### src/rtl/pipeline_mem_arbiter_pkg.sv
// Shared types and constants for the pipeline/host memory arbiter.
package pipeline_mem_arbiter_pkg;

  typedef enum logic [2:0] {
    ST_RUN    = 3'd0,
    ST_DRAIN  = 3'd1,
    ST_STALL  = 3'd2,
    ST_ACCESS = 3'd3,
    ST_RDWAIT = 3'd4,
    ST_ACK    = 3'd5,
    ST_RESUME = 3'd6
  } arb_state_t;

  localparam logic [31:0] NOP_INSTR = 32'h0;

  localparam logic HOST_IMEM = 1'b0;
  localparam logic HOST_DMEM = 1'b1;

endpackage

### src/rtl/pipeline_mem_arbiter_if.sv
// Host request channel between the software-register block and the arbiter.
interface pipeline_mem_arbiter_if #(
  parameter int PC_WIDTH = 9
) ();

  logic                host_req;
  logic                host_hold;
  logic                host_sel;
  logic                host_we;
  logic [PC_WIDTH-1:0] host_addr;
  logic [63:0]         host_wdata;
  logic                host_ack;
  logic [63:0]         host_rdata;

  modport master (
    output host_req, host_hold, host_sel, host_we, host_addr, host_wdata,
    input  host_ack, host_rdata
  );

  modport slave (
    input  host_req, host_hold, host_sel, host_we, host_addr, host_wdata,
    output host_ack, host_rdata
  );

endinterface

### src/rtl/pipeline_mem_arbiter_stats.sv
// Stall-cycle and access counters; present only when PIPE_ARB_STATS_EN is defined.
`ifdef PIPE_ARB_STATS_EN
module pipe_arb_stats (
  input  logic        clk,
  input  logic        rst_n,
  input  logic        core_en,
  input  logic        host_ack,
  output logic [31:0] stall_cycles,
  output logic [15:0] access_count
);

  always_ff @(posedge clk) begin
    if (!rst_n) begin
      stall_cycles <= '0;
      access_count <= '0;
    end else begin
      if (!core_en && (stall_cycles != '1))
        stall_cycles <= stall_cycles + 32'd1;
      if (host_ack)
        access_count <= access_count + 16'd1;
    end
  end

endmodule
`endif

### src/rtl/pipeline_mem_arbiter.sv
// Drains and stalls the 5-stage pipeline, performs single-word host memory accesses, then resumes.
// Optional counters (stall_cycles, access_count) are built when PIPE_ARB_STATS_EN is defined.
module pipeline_mem_arbiter
  import pipeline_mem_arbiter_pkg::*;
#(
  parameter int PC_WIDTH     = 9,
  parameter int DMEM_AW      = 8,
  parameter int DRAIN_CYCLES = 4
) (
  input  logic                 clk,
  input  logic                 rst_n,
  pipeline_mem_arbiter_if.slave host,
  input  logic [31:0]          imem_rdata,
  input  logic [63:0]          dmem_rdata,
  output logic                 core_en,
  output logic                 fetch_nop,
  output logic                 imem_host,
  output logic                 dmem_host,
  output logic [PC_WIDTH-1:0]  mem_addr,
  output logic [63:0]          mem_wdata,
  output logic                 imem_we,
  output logic                 dmem_we,
  output logic                 busy
`ifdef PIPE_ARB_STATS_EN
  ,
  output logic [31:0]          stall_cycles,
  output logic [15:0]          access_count
`endif
);

  localparam int DRAIN_CW = (DRAIN_CYCLES > 1) ? $clog2(DRAIN_CYCLES) : 1;
  // Address bits above the data memory's width never reach the data memory port.
  localparam logic [PC_WIDTH-1:0] DMEM_MASK = PC_WIDTH'((64'd1 << DMEM_AW) - 64'd1);

  arb_state_t          state, state_nxt;
  logic [DRAIN_CW-1:0] drain_cnt;
  logic                lat_sel;
  logic                lat_we;
  logic [PC_WIDTH-1:0] lat_addr;
  logic [63:0]         lat_wdata;

  always_ff @(posedge clk) begin
    if (!rst_n) begin
      state           <= ST_RUN;
      drain_cnt       <= '0;
      lat_sel         <= HOST_IMEM;
      lat_we          <= 1'b0;
      lat_addr        <= '0;
      lat_wdata       <= '0;
      host.host_rdata <= '0;
    end else begin
      state <= state_nxt;
      case (state)
        ST_RUN: begin
          if (host.host_req || host.host_hold)
            drain_cnt <= DRAIN_CW'(DRAIN_CYCLES - 1);
        end
        ST_DRAIN: begin
          if (drain_cnt != '0)
            drain_cnt <= drain_cnt - DRAIN_CW'(1);
        end
        ST_STALL: begin
          if (host.host_req) begin
            lat_sel   <= host.host_sel;
            lat_we    <= host.host_we;
            lat_addr  <= host.host_addr;
            lat_wdata <= host.host_wdata;
          end
        end
        ST_RDWAIT: begin
          if (!lat_we)
            host.host_rdata <= (lat_sel == HOST_DMEM) ? dmem_rdata : {32'h0, imem_rdata};
        end
        default: ;
      endcase
    end
  end

  // Every output is a decode of the state plus latched fields; no host input reaches a strobe.
  always_comb begin
    state_nxt     = state;
    core_en       = 1'b0;
    fetch_nop     = 1'b0;
    imem_host     = 1'b0;
    dmem_host     = 1'b0;
    mem_addr      = '0;
    mem_wdata     = '0;
    imem_we       = 1'b0;
    dmem_we       = 1'b0;
    busy          = 1'b1;
    host.host_ack = 1'b0;

    case (state)
      ST_RUN: begin
        core_en = 1'b1;
        busy    = 1'b0;
        if (host.host_req || host.host_hold)
          state_nxt = ST_DRAIN;
      end
      ST_DRAIN: begin
        core_en   = 1'b1;
        fetch_nop = 1'b1;
        if (drain_cnt == '0)
          state_nxt = ST_STALL;
      end
      ST_STALL: begin
        if (host.host_req)
          state_nxt = ST_ACCESS;
        else if (!host.host_hold)
          state_nxt = ST_RESUME;
      end
      ST_ACCESS, ST_RDWAIT: begin
        imem_host = (lat_sel == HOST_IMEM);
        dmem_host = (lat_sel == HOST_DMEM);
        mem_addr  = (lat_sel == HOST_DMEM) ? (lat_addr & DMEM_MASK) : lat_addr;
        mem_wdata = lat_wdata;
        if (state == ST_ACCESS) begin
          imem_we   = lat_we && (lat_sel == HOST_IMEM);
          dmem_we   = lat_we && (lat_sel == HOST_DMEM);
          state_nxt = ST_RDWAIT;
        end else begin
          state_nxt = ST_ACK;
        end
      end
      ST_ACK: begin
        host.host_ack = 1'b1;
        state_nxt     = ST_STALL;
      end
      ST_RESUME: begin
        fetch_nop = 1'b1;
        state_nxt = ST_RUN;
      end
      default: state_nxt = ST_RUN;
    endcase
  end

`ifdef PIPE_ARB_STATS_EN
  pipe_arb_stats u_stats (
    .clk          (clk),
    .rst_n        (rst_n),
    .core_en      (core_en),
    .host_ack     (host.host_ack),
    .stall_cycles (stall_cycles),
    .access_count (access_count)
  );
`endif

endmodule

### src/flat_wrapper.sv
// flat-port wrapper written by rule: the top's interface ports become plain ports
module pipeline_mem_arbiter_flat import pipeline_mem_arbiter_pkg::*;
#(
  parameter int PC_WIDTH     = 9,
  parameter int DMEM_AW      = 8,
  parameter int DRAIN_CYCLES = 4
)
  (clk, rst_n, imem_rdata, dmem_rdata, core_en, fetch_nop, imem_host, dmem_host, mem_addr, mem_wdata, imem_we, dmem_we, busy, host_host_req, host_host_hold, host_host_sel, host_host_we, host_host_addr, host_host_wdata, host_host_ack, host_host_rdata);
  pipeline_mem_arbiter_if #(.PC_WIDTH(PC_WIDTH)) host_i ();
  input  logic clk;
  input  logic rst_n;
  input  logic [31:0] imem_rdata;
  input  logic [63:0] dmem_rdata;
  output logic core_en;
  output logic fetch_nop;
  output logic imem_host;
  output logic dmem_host;
  output logic [PC_WIDTH-1:0] mem_addr;
  output logic [63:0] mem_wdata;
  output logic imem_we;
  output logic dmem_we;
  output logic busy;
  input wire logic [$bits(host_i.host_req)-1:0] host_host_req;
  input wire logic [$bits(host_i.host_hold)-1:0] host_host_hold;
  input wire logic [$bits(host_i.host_sel)-1:0] host_host_sel;
  input wire logic [$bits(host_i.host_we)-1:0] host_host_we;
  input wire logic [$bits(host_i.host_addr)-1:0] host_host_addr;
  input wire logic [$bits(host_i.host_wdata)-1:0] host_host_wdata;
  output wire logic [$bits(host_i.host_ack)-1:0] host_host_ack;
  output wire logic [$bits(host_i.host_rdata)-1:0] host_host_rdata;
  assign host_i.host_req = host_host_req;
  assign host_i.host_hold = host_host_hold;
  assign host_i.host_sel = host_host_sel;
  assign host_i.host_we = host_host_we;
  assign host_i.host_addr = host_host_addr;
  assign host_i.host_wdata = host_host_wdata;
  assign host_host_ack = host_i.host_ack;
  assign host_host_rdata = host_i.host_rdata;
  pipeline_mem_arbiter #(.PC_WIDTH(PC_WIDTH), .DMEM_AW(DMEM_AW), .DRAIN_CYCLES(DRAIN_CYCLES)) u_core (.clk(clk), .rst_n(rst_n), .host(host_i), .imem_rdata(imem_rdata), .dmem_rdata(dmem_rdata), .core_en(core_en), .fetch_nop(fetch_nop), .imem_host(imem_host), .dmem_host(dmem_host), .mem_addr(mem_addr), .mem_wdata(mem_wdata), .imem_we(imem_we), .dmem_we(dmem_we), .busy(busy));
endmodule
### config.mk
export PLATFORM = ihp-sg13g2
export DESIGN_NAME = pipeline_mem_arbiter_flat
export DESIGN_NICKNAME = d
export VERILOG_FILES = /design/src/rtl/pipeline_mem_arbiter_pkg.sv /design/src/rtl/pipeline_mem_arbiter_if.sv /design/src/rtl/pipeline_mem_arbiter_stats.sv /design/src/rtl/pipeline_mem_arbiter.sv /design/src/flat_wrapper.sv
export SDC_FILE = /design/constraint.sdc
export NUM_CORES = 1
export LEC_CHECK = 0
export BUFFER_PORTS_ARGS = -buffer_cell sg13g2_buf_1
export CORE_MARGIN = 25
export CORE_UTILIZATION = 55
export CTS_CLUSTER_DIAMETER = 120
export DETAILED_ROUTE_END_ITERATION = 16
export GPL_ROUTABILITY_DRIVEN = 0
export PLACE_DENSITY = 0.84
export SYNTH_ARGS = -nofsm -noshare
export SYNTH_HDL_FRONTEND = slang
export SYNTH_SLANG_ARGS = --single-unit
### constraint.sdc
create_clock -name clk -period 1.6 [get_ports clk]
set_input_delay 0.24 -clock clk [delete_from_list [all_inputs] [get_ports clk]]
set_output_delay 0.24 -clock clk [all_outputs]
set_load 0.02 [all_outputs]
# ---- Yosys cells after proc, flatten, opt, wreduce, memory -nomap -nowiden
# Index checks and enable logic that the tools add are counted.
dict set report word_totals {
  regBits 144
  in_bits 175
  out_inout_bits 145
  elab_cells 57
}
dict set report classes {
  addsub 1
  eq_ne 10
  mux 23
  bitwise 2
  n_reduce_logical 14
}
# op n
set ops {}
lappend ops {{$mux W64} 2}
lappend ops {{$mux W9} 2}
lappend ops {{$pmux W3 S5} 1}
lappend ops {{$mux W3} 4}
lappend ops {{$mux W1} 11}
lappend ops {{$eq A3 B3 Y1 const B} 3}
lappend ops {{$eq A3 B2 Y1 const B} 2}
lappend ops {{$ne A2 B1 Y1 const B} 3}
lappend ops {{$reduce_and A3 Y1} 2}
lappend ops {{$reduce_or A2 Y1} 3}
lappend ops {{$mux W2} 2}
lappend ops {{$pmux W2 S2} 1}
lappend ops {{$reduce_and A2 Y1} 2}
lappend ops {{$reduce_bool A2 Y1} 2}
lappend ops {{$eq A3 B1 Y1 const B} 1}
lappend ops {{$logic_not A3 Y1} 1}
lappend ops {{$ne A3 B3 Y1 const B} 1}
lappend ops {{$logic_and A1 B1 Y1} 2}
lappend ops {{$logic_not A2 Y1} 1}
lappend ops {{$not A1 Y1} 2}
lappend ops {{$sub A2 B1 Y2 const B} 1}
lappend ops {{$logic_or A1 B1 Y1} 1}

# ---- Depth between registers and ports, before layout
# Gate-level depths: netlist (run 1).
dict set report depth {
  word_depth 4
  depth_mapped 8
  ltp_nobuf 4
}

# ---- Worst setup path before layout (run 1)
# OpenSTA, ideal clock, no wires.
dict set report synth_timing {
  kind {register -> output}
  from {register u_core.state[1]}
  to {output mem_wdata[13]}
  t_arrival_ns 0.901
  required_ns 1.360
  path_slack_ns 0.459
  path_stages_with_launch 9
  path_buffers 5
  cell_sequence {dfrbpq_1 -> buf_8 -> or2_1 -> buf_1 -> o21ai_1 -> buf_2 -> buf_16 -> buf_16 -> and2_1}
}
dict set report synth_between {
  elab_chain_len 3
  elab_cells_between_ends 4
  classes_between {2 x eq/ne; 1 x mux; 1 x reduce/logical}
}
# item line_no
set synth_rtl {}
lappend synth_rtl {{start, declared} pipeline_mem_arbiter.sv:35} ;# arb_state_t state, state_nxt;
lappend synth_rtl {{start signal, assigned} pipeline_mem_arbiter.sv:52} ;# state <= state_nxt;
lappend synth_rtl {{$eq A3 B3 Y1 or $eq A3 B2 Y1 (tied branches)} pipeline_mem_arbiter.sv:93} ;# case (state)
lappend synth_rtl {{$reduce_or A2 Y1 *} pipeline_mem_arbiter.sv:93}
lappend synth_rtl {{$mux W64 *} pipeline_mem_arbiter.sv:93}
lappend synth_rtl {{end, declared} flat_wrapper.sv:19} ;# output logic [63:0] mem_wdata;
# Mark *: on every way between the ends. The rest lies on a longest branch, timed or not.

# ---- Worst setup path after layout (run 1)
dict set report layout_timing {
  from {register u_core.state[0]}
  to {output mem_wdata[30]}
}
# Same word-level chain as after synthesis.

==> results of run 1 <==
==> per-layer routing <==
| metal | GRT usage | up-vias |
|---|---|---|
| Metal5 | 0 | - |
| Metal4 | 0.000885 | 2 |
| Metal2 | 0.267 | 3647 |
| Metal3 | 0.185 | 288 |
| Metal1 | - | 4072 |
==> registers in the layout (all words and copies together), names as in the netlist <==
signal	cells
u_core.host.host_rdata	64
u_core.lat_wdata	64
u_core.lat_addr	9
u_core.state	3
u_core.drain_cnt	2
u_core.lat_sel	1
u_core.lat_we	1
==> critical path, stage by stage, from the launching register on <==
cell and delay, ns:
dfrbpq_2 0.19, buf_8 0.07, nand3b_1 0.10, o21ai_1 0.09, buf_8 0.14, buf_8 0.09, buf_2 0.09, and2_1 0.10
buf_2 0.10
==> final cells by class <==
cell class	instances	area (sq um)
fill	979	5000
clock buffer	49	1500
timing repair buffer	492	4330
clock inverter	16	87.1
multi-input combinational	564	5490
tie	144	1050
inverter	7	38.1
sequential	144	7060
==> final timing paths <==
kind                        startpoint                    to  cells after the start
setup / recovery       u_core.state[0]         mem_wdata[30]                      8
hold reg to reg   u_core.lat_wdata[34]  u_core.lat_wdata[34]                      2
setup reg to reg       u_core.state[1]  u_core.lat_wdata[10]                      8
hold / removal     host_host_wdata[61]  u_core.lat_wdata[61]                      3
==> synthesized netlist by cell type, types with 2 or more instances <==
| master | n |
|---|---|
| nand2_1 | 79 |
| mux2_1 | 32 |
| nand2b_1 | 3 |
| dfrbpq_1 | 144 |
| buf_4 | 15 |
| nor2b_1 | 5 |
| buf_2 | 33 |
| inv_1 | 7 |
| buf_1 | 33 |
| buf_8 | 12 |
| o21ai_1 | 112 |
| or2_1 | 3 |
| nor2_1 | 4 |
| buf_16 | 7 |
| nor3_1 | 66 |
| a21oi_1 | 68 |
| nand3b_1 | 2 |
| nand4_1 | 107 |
| nor4_1 | 2 |
| and2_1 | 75 |
==> what timing repair did <==
| item | in CTS | in global routing |
|---|---|---|
| setup buffers | 4 | 4 |
| hold buffers | 0 | 0 |
| pin swaps | 2 | 6 |
| gates resized for setup | 33 | 87 |
| endpoints found under the setup margin | 75 | 101 |
==> cells by family (layout without fill, tap and decap cells) <==
family | count (synthesis) | count (layout) | synth area share
other | 1 | 144 | 0.000521
AOI/OAI and AO/OA | 181 | 181 | 0.118
and+or+nand+nor | 351 | 351 | 0.233
muxes | 32 | 32 | 0.0417
buffers and inverters | 107 | 564 | 0.100
DFF | 144 | 144 | 0.506
==> power by group through the flow <==
stage          sequential [mW]  clock, mW  combinational [mW]
4_1_cts                   5.12       4.33                1.07
3_3_place_gp              5.16          0                1.02
5_1_grt                   5.14       4.51                1.29
6_report                  5.13       4.30                1.18
2_1_floorplan             5.17          0               0.778
3_5_place_dp              5.16          0                1.04
==> summary.md, run 1 <==
| Metric | Value |
|---|---|
| Status | `finished with violations` |
| Failing checks | `max-fanout violations` |
| Die H | `209 um` |
| CTS tree | `built` |
| Fin. max-slew vios | `0` |
| Total gr overflow | `0` |
| Antenna cells | `0` |
| Drt pass-1 iters | `5` |
| Fin Setup TNS | `0 ns` |
| Via density | `5.66` |
| IO Port Bufs | `319` |
| CTS H-tree depth | `5` |
| Post-synthesis sequential area ratio | `0.506` |
| Flop2flop setup slack | `0.12 ns` |
| Seq pwr share | `0.483` |
| Post-synth top flop | `dfrbpq_1` |
| Avg WL per Cell | `27.7 um` |
| Placed Cells | `1344` |
| Vias in the first global route | `7887` |
| # DRC | `0` |
| Area after DPL | `17200 sq um` |
| RSZ-0062 raised after global routing | `yes` |
| Final Hold Viols | `0` |
| Nets | `1577` |
| Largest net degree at the start of global routing | `17` |
| Drt total wl | `39200 um` |
| Worst EP required | `1.36 ns` |
| Initial core utilization | `0.568` |
| Switch share | `0.199` |
| Clock root buffer | `buf_8` |
| Final min period | `1.59 ns` |
| Crit Path Max Fanout | `8` |
| Measured slew at the worst slew-check pin | `0.273 ns` |
| Synth cell types | `27` |
| Row count | `41` |
| Crit path launch type | `register` |
| Endpoints failing setup | `0` |
| FF+latch count, synth | `144` |
| Worst-Skew Late Latency | `0.37 ns` |
| Psw | `2.11 mW` |
| Post-Syn Area | `13900 sq um` |
| Power Dens Cells | `543 nW/um^2` |
| CP endpoint kind | `output port` |
| Clk pwr share | `0.405` |
| Clock-pin slew on the worst setup and hold paths | `0.03 ns` |
| Detailed-route via count | `8009` |
| Num Clock Sinks | `144` |
| Metal4 routed WL | `1610 um` |
| Pleak | `466 nW` |
| Detail Route Antenna Nets | `0` |
| DRT iter0 DRCs | `659` |
| Highest routed layer | `Metal5` |
| Non-Filler Instances | `1416` |
| Share of post-route cells with drive strength above 1 | `0.110` |
| Crit Path Category | `reg -> out` |
| Worst slew margin | `0.891` |
| IR Drop Worst-Case VDD | `0.00472 V` |
| Critical Path AT | `1.35 ns` |
| Max-cap viol count | `0` |
| DIE WIDTH | `209 um` |
| Max-fanout violation count | `1` |
| Area share of the largest cell type after synthesis | `0.506` |
| Most frequent cells in the layout | `395 x buf_1, 144 x tiehi, 140 x dfrbpq_1, 112 x o21ai_1, 107 x nand4_1` |
| Yosys top cell by area | `dfrbpq_1` |
| Core Util, Final | `0.796` |
| I/O pin total | `320` |
| Total GRT Usage | `0.111` |
| Clock Path Buffers | `3` |
| Place WS | `-0.0444 ns` |
| CTS Buf Count | `49` |
| Hold Crit Class | `in -> reg` |
| FMAX | `0.630 GHz` |
| Syn Area/Cell | `17.1 sq um` |
| PnR worst setup slack | `0.0117 ns` |
| Hpwl dp | `30400 um` |
| Post-route cell area | `19600 sq um` |
| Die footprint | `43800 sq um` |
| Antenna violations before repair | `0` |
| First-pass GRT wire length | `56100 um` |
| Internal power | `8.51 mW` |
| Worst Skew | `0.00572 ns` |
| Tapcells | `0` |
| DR WL Metal3 | `18000 um` |
| Synth-to-Final Area Change | `40.3%` |
| Dominant cells by area after synthesis | `dfrbpq_1 51%, nand4_1 8.4%, o21ai_1 7.3%` |
| Mapped Cells | `816` |
| Combinational share of power | `0.112` |
| Area of the core | `24500 sq um` |
| Power Total | `10.6 mW` |
| Most common cell after layout, fill and taps aside | `buf_1` |
| Metal2 WL | `19600 um` |
| Yosys warns | `1` |
| Worst hold slack | `0.0306 ns` |
| Crit share post-route | `0.993` |
No activity file was read; power rests on OpenSTA's default activity.
==> inputs of run 2 (changes only) <==
HOLD_SLACK_MARGIN = 0.08   (was unset)
==> summary.md, run 2 (synthesis results as in run 1) <==
| Metric | Value |
|---|---|
| RSZ-0062 raised after global routing | `yes` |
| Detailed-route via count | `10000 (+25%)` |
| Crit Path Max Fanout | `8 (unchanged)` |
| CP endpoint kind | `register` |
| Crit-path most repeated cell | `buf_1` |
| Drt pass-1 iters | `5 (unchanged)` |
| I/O pin total | `320 (unchanged)` |
| Area of the multi-input gates | `5500 sq um (+0.23%)` |
| Measured slew at the worst slew-check pin | `0.259 ns (-0.0142 ns)` |
| Top delay family on crit path | `buffers and inverters` |
| Detail Route Antenna Nets | `0 (unchanged)` |
| Total gr overflow | `0 (unchanged)` |
| Power Dens Cells | `515 nW/um^2 (-5.1%)` |
| Critical Path AT | `1.86 ns (+0.51 ns)` |
| Share of post-route cells with drive strength above 1 | `0.111 (+0.000430)` |
| Avg WL per Cell | `35.3 um (+28%)` |
| Internal power | `8.68 mW (+2.1%)` |
| Antenna cells | `0 (unchanged)` |
| Most common cell after layout, fill and taps aside | `buf_1` |
| FMAX | `0.609 GHz (-3.3%)` |
| Clk pwr share | `0.400 (-0.005)` |
| Pleak | `424 nW (-8.9%)` |
| Max-cap viol count | `0 (unchanged)` |
| Psw | `2.37 mW (+12%)` |
| Largest net degree at the start of global routing | `17 (unchanged)` |
| Fillers | `689 (-30%)` |
| Endpoints failing setup | `3 (+3)` |
| Place WS | `-0.0444 ns (unchanged)` |
| DIE WIDTH | `209 um (unchanged)` |
| Row count | `41 (unchanged)` |
| Total GRT Usage | `0.135 (+0.0238)` |
| First-pass GRT wire length | `67800 um (+21%)` |
| Worst-Skew Late Latency | `0.38 ns (about the same)` |
| Worst Skew | `0.0179 ns (+0.0121 ns)` |
| Switch share | `0.214 (+0.0154)` |
| Die H | `209 um (unchanged)` |
| Clock root buffer | `buf_8` |
| Seq pwr share | `0.465 (-0.018)` |
| Final min period | `1.64 ns (+0.0540 ns)` |
| Clock-pin slew on the worst setup and hold paths | `0.02 ns (about the same)` |
| IO Port Bufs | `319 (unchanged)` |
| Combinational share of power | `0.135 (+0.023)` |
| Slowest stage delay, CP | `0.26 ns (+0.07 ns)` |
| Final Hold Viols | `0 (unchanged)` |
| Synth-to-Final Area Change | `53.9%` |
| Worst slew margin | `0.897 (+0.00568)` |
| DRT iter0 DRCs | `1385 (+110%)` |
| CTS Buf Count | `49 (unchanged)` |
| Max-fanout violation count | `1 (unchanged)` |
| Worst path cell trace | `buf_8, buf_1, nor2b_1, buf_1, buf_1, buf_1, nand4_1, o21ai_1` |
| Fin. max-slew vios | `0 (unchanged)` |
| Crit path launch type | `register` |
| Crit Path Category | `reg -> reg` |
| Register area | `7060 sq um (unchanged)` |
| Worst EP required | `1.82 ns (+0.46 ns)` |
| Status | `finished with violations` |
| Slowest CP cell | `buf_1` |
| Most frequent cells in the layout | `390 x buf_1, 144 x tiehi, 140 x dfrbpq_1, 112 x o21ai_1, 107 x nand4_1` |
| Top Registers | `u_core.host.host_rdata (64), u_core.lat_wdata (64), u_core.lat_addr (9)` |
| WP buf/inv | `5 (unchanged)` |
| Failing checks | `max-fanout violations, negative setup slack` |
| Via density | `6.59 (+17%)` |
| Area of the core | `24500 sq um (unchanged)` |
| Antenna violations before repair | `0 (unchanged)` |
| Tapcells | `0 (unchanged)` |
| Worst hold slack | `0.103 ns (+0.0727 ns)` |
| Hpwl dp | `30400 um (unchanged)` |
| Die footprint | `43800 sq um (unchanged)` |
| Initial core utilization | `0.568 (unchanged)` |
| # DRC | `0 (unchanged)` |
| CTS H-tree depth | `5 (unchanged)` |
| Num Clock Sinks | `144 (unchanged)` |
| Crit share post-route | `1.03 (+0.0337)` |
| Vias in the first global route | `8857 (+12%)` |
| Clock Path Buffers | `3 (unchanged)` |
| Nets | `1680 (+6.5%)` |
| PnR worst setup slack | `-0.0422 ns (-0.0540 ns)` |
| IR Drop Worst-Case VDD | `0.00593 V (+26%)` |
| CTS tree | `built` |
| Hold Crit Class | `in -> reg` |
| Drt total wl | `53700 um (+37%)` |
==> run 2: metal layers <==
metal / global-route usage / wire, um / vias to the layer above
Metal2: 0.340 / 24200 / 4743
Metal1: - / - / 4269
Metal3: 0.206 / 21900 / 973
Metal4: 0.00865 / 7410 / 31
Metal5: 0 / 113 / -
==> run 2: metrics by stage <==
step,area (sq um),cells,util,TNS (ns),total power [mW]
after floorplan,15000,959,-,0,5.95
after global placement,17200,1343,0.702,-0.434,6.18
after detailed placement,17200,1344,0.702,-0.646,6.20
after CTS,20600,1514,0.839,-0.000304,10.7
after global routing,21400,1519,0.873,-4.18,11.3
final,21400,1519,0.873,-0.0546,11.0
==> run 2: worst register-to-register path, delay by kind of cell, from the launching register on <==
family	cells	stage delay (ns)
AOI/OAI and AO/OA	1	0.09
and+or+nand+nor	2	0.40
buffers and inverters	5	0.82
DFF	1	0.19
==> run 2: power groups by stage <==
stage | Clock, mW | Sequential [mW] | Combinational, mW
2_1_floorplan | 0 | 5.17 | 0.778
3_3_place_gp | 0 | 5.16 | 1.02
3_5_place_dp | 0 | 5.16 | 1.04
4_1_cts | 4.33 | 5.12 | 1.22
5_1_grt | 4.60 | 5.14 | 1.57
6_report | 4.42 | 5.14 | 1.49
==> run 2: what timing repair did <==
item / CTS / global route
endpoints found under the hold margin: 102 / 1
setup endpoints to repair: 75 / 100
hold buffers: 102 / 1
resized for setup: 33 / 112
setup buffers: 4 / 4
pin swaps: 2 / 4
==> run 2: path summary, 6_finish.rpt <==
kind | startpoint | end | slack, ns | depth (start not counted)
setup / recovery | u_core.state[1] | u_core.lat_wdata[49] | -0.04 | 8
hold / removal | dmem_rdata[32] | u_core.host.host_rdata[32] | 0.10 | 3
setup reg to reg | u_core.state[1] | u_core.lat_wdata[49] | -0.04 | 8
hold reg to reg | u_core.host.host_rdata[12] | u_core.host.host_rdata[12] | 0.29 | 2
==> run 2: area by class of cell <==
cell class	count	area share
clock buffer	49	0.0702
clock inverter	16	0.00406
inverter	7	0.00178
multi-input combinational	564	0.257
sequential	144	0.329
tie	144	0.0487
timing repair buffer	595	0.289
==> inputs of run 3 (changes only) <==
ABC_AREA = 1   (was unset)
CORE_UTILIZATION = 53   (was 55)
HOLD_SLACK_MARGIN = 0.03   (was 0.08)
PLACE_DENSITY = 0.83   (was 0.84)
==> summary.md, run 3 <==
| Metric | Value |
|---|---|
| Status | `finished with violations` |
| Failing checks | `max-fanout violations` |
| Via density | `4.96 (-25%)` |
| Internal power | `9.49 mW (+9.2%)` |
| Combinational share of power | `0.168 (+0.033)` |
| Metal2 WL | `17400 um (-28%)` |
| FMAX | `0.649 GHz (+6.6%)` |
| Final Hold Viols | `0 (unchanged)` |
| Detailed-route via count | `6755 (-33%)` |
| Reg2Reg Depth | `7 (-1)` |
| Largest net degree at the start of global routing | `17 (unchanged)` |
| Post-synthesis sequential area ratio | `0.556 (+0.0501)` |
| Clock root buffer | `buf_8` |
| Pleak | `463 nW (+9.2%)` |
| Drt pass-1 iters | `5 (unchanged)` |
| Top cells by count, synth | `175 x a21oi_1, 144 x dfrbpq_1, 114 x nor2_1` |
| Crit share post-route | `0.963 (-0.0637)` |
| Fin. max-slew vios | `0 (unchanged)` |
| IO Port Bufs | `319 (unchanged)` |
| CP endpoint kind | `output port` |
| Most common cell after layout, fill and taps aside | `buf_1` |
| Clock-pin slew on the worst setup and hold paths | `0.03 ns (about the same)` |
| Fillers | `1037 (+51%)` |
| Synth-to-Final Area Change | `39.9%` |
| Clock Path Buffers | `3 (unchanged)` |
| Mapped Cells | `784 (-3.9%)` |
| Slowest stage delay, CP | `0.21 ns (-0.05 ns)` |
| Hpwl dp | `27600 um (-9.2%)` |
| IR Drop Worst-Case VDD | `0.00660 V (+11%)` |
| Dominant cells by area after synthesis | `dfrbpq_1 56%, a21oi_1 13%, o21ai_1 7.7%` |
| Critical Path AT | `1.30 ns (-0.56 ns)` |
| Tapcells | `0 (unchanged)` |
| Count leader, synth | `a21oi_1` |
| Share of post-route cells with drive strength above 1 | `0.0845 (-0.0261)` |
| Worst R2R Start | `u_core.state[1]` |
| First-pass GRT wire length | `49700 um (-27%)` |
| Num Clock Sinks | `144 (unchanged)` |
| Slowest CP cell | `dfrbpq_2` |
| Area of the multi-input gates | `4290 sq um (-22%)` |
| Most frequent cells in the layout | `393 x buf_1, 175 x a21oi_1, 144 x tiehi, 141 x dfrbpq_1, 113 x nor2_1` |
| CTS H-tree depth | `5 (unchanged)` |
| Post-route cell area | `17700 sq um (-17%)` |
| Worst-Skew Late Latency | `0.37 ns (about the same)` |
| Nets | `1522 (-9.4%)` |
| Core Util, Final | `0.762 (-0.112)` |
| Area of the core | `23300 sq um (-5.1%)` |
| Yosys top cell by area | `dfrbpq_1` |
| Clk pwr share | `0.347 (-0.053)` |
| Place WS | `0.200 ns (+0.244 ns)` |
| FF+latch count, synth | `144 (unchanged)` |
| Max-fanout violation count | `1 (unchanged)` |
| Non-Filler Instances | `1361 (-10%)` |
| Row count | `40 (-2.4%)` |
| Max-cap viol count | `0 (unchanged)` |
| Register area | `7060 sq um (about the same)` |
| WP buf/inv | `4 (-1)` |
| DIE WIDTH | `205 um (-2.2%)` |
| Crit Path Category | `reg -> out` |
| Critical Path Source | `u_core.state[0]` |
| PnR worst setup slack | `0.0596 ns (+0.102 ns)` |
| Detail Route Antenna Nets | `0 (unchanged)` |
| Placed Cells | `1293 (-3.8%)` |
| Seq pwr share | `0.486 (+0.021)` |
| Switch share | `0.231 (+0.0165)` |
| Antenna cells | `0 (unchanged)` |
| CTS tree | `built` |
| Flop2flop setup slack | `0.27 ns (+0.31 ns)` |
| Final min period | `1.54 ns (-0.102 ns)` |
| Avg WL per Cell | `24.7 um (-30%)` |
| RSZ-0062 raised after global routing | `yes` |
| Syn Area/Cell | `16.2 sq um (-5.3%)` |
| Measured slew at the worst slew-check pin | `0.313 ns (+0.0539 ns)` |
| DR WL Metal3 | `15500 um (-30%)` |
| I/O pin total | `320 (unchanged)` |
| # DRC | `0 (unchanged)` |
| Die footprint | `41900 sq um (-4.3%)` |
| Area after DPL | `16000 sq um (-7.1%)` |
| Worst EP required | `1.36 ns (-0.46 ns)` |
| Worst hold slack | `0.0666 ns (-0.0367 ns)` |
| Top Registers | `u_core.host.host_rdata (64), u_core.lat_wdata (64), u_core.lat_addr (9)` |
| Crit Path Max Fanout | `8 (unchanged)` |
| Crit path launch type | `register` |
| Synth cell types | `19 (-30%)` |
| CTS Buf Count | `49 (unchanged)` |
| Power Dens Cells | `695 nW/um^2 (+35%)` |
| Drt total wl | `33600 um (-37%)` |
| Worst path cell trace | `nor2_2, nand2_1, nand2_2, inv_4, buf_4, buf_4, nor2_1, buf_2` |
| Metal4 routed WL | `750 um (-90%)` |
| DRT iter0 DRCs | `329 (-76%)` |
| Total GRT Usage | `0.106 (-0.0289)` |
| Initial core utilization | `0.544 (-0.0234)` |
| Post-Syn Area | `12700 sq um (-9.0%)` |
| CP Depth | `8 (unchanged)` |
| Power Total | `12.3 mW (+12%)` |
| Post-CTS Hold Buffers | `0 (-100%)` |
| Hold Crit Class | `in -> reg` |
| Crit-path most repeated cell | `buf_4` |
| Worst r2r dst | `u_core.lat_wdata[25]` |
| Total gr overflow | `0 (unchanged)` |
| Die H | `205 um (-2.2%)` |
| Area share of the largest cell type after synthesis | `0.556 (+0.0501)` |
| Yosys warns | `1 (unchanged)` |
| Worst slew margin | `0.875 (-0.0215)` |
| Fin Setup TNS | `0 ns (+0.0546 ns)` |
| Post-synth top flop | `dfrbpq_1` |
| Top delay family on crit path | `buffers and inverters` |
| Worst Setup EP | `mem_wdata[61]` |
| Worst Skew | `0.00723 ns (-0.0106 ns)` |
| Endpoints failing setup | `0 (-3)` |
| Psw | `2.84 mW (+20%)` |
| Antenna violations before repair | `0 (unchanged)` |
| Vias in the first global route | `7069 (-20%)` |
[run 3: cell type report]
| type | count | share of cell area |
|---|---|---|
| Clock buffer | 49 | 0.0848 |
| Clock inverter | 16 | 0.00491 |
| Inverter | 85 | 0.0273 |
| Multi-Input combinational cell | 488 | 0.242 |
| Sequential cell | 144 | 0.398 |
| Tie cell | 144 | 0.0589 |
| Timing Repair Buffer | 435 | 0.184 |
[run 3: cell families (layout without fill, tap and decap cells)]
group	count (synthesis)	after routing	synth area share
AO/OA/AOI/OAI	283	283	0.202
buffers and inverters	151	585	0.105
flip-flops	144	144	0.556
other	1	144	0.000572
AND/OR/NAND/NOR	205	205	0.135
[run 3: worst min-delay path by stage]
stage	cells after the start	to	slack, ns	from
floorplan	2	u_core.lat_addr[8]	0.27	u_core.lat_addr[8]
global placement	2	u_core.lat_wdata[18]	0.28	u_core.lat_wdata[18]
detailed placement	2	u_core.lat_wdata[10]	0.28	u_core.lat_wdata[10]
CTS	3	u_core.lat_wdata[57]	0.05	host_host_wdata[57]
global route	3	u_core.lat_wdata[19]	0.04	host_host_wdata[19]
finish	3	u_core.host.host_rdata[57]	0.07	dmem_rdata[57]
[run 3: routing by layer]
metal	vias to the layer above	global-route usage	share of wire
Metal5	-	0	0
Metal4	0	0.00136	0.022
Metal3	113	0.174	0.46
Metal2	2939	0.257	0.52
Metal1	3703	-	-
[run 3: tightest hold or removal path, cell delays in order]
cell	delay, ns
buf_1	0.05
a21oi_1	0.07
nor3_1	0.04
[run 3: what timing repair did]
| item | 4_1_cts | 5_1_grt |
|---|---|---|
| setup buffers | 0 | 3 |
| gates cloned | 0 | 0 |
| pin swaps | 0 | 0 |
| gates resized for setup | 32 | 20 |
| setup endpoints to repair | 62 | 70 |
[run 3: power groups by stage]
stage	combinational, mW	sequential [mW]	clock, mW
after floorplan	1.31	6.12	0
after global placement	1.94	6.00	0
after detailed placement	1.98	6.02	0
after CTS	2.03	5.99	4.31
after global routing	2.31	6.03	4.51
final	2.07	5.99	4.28
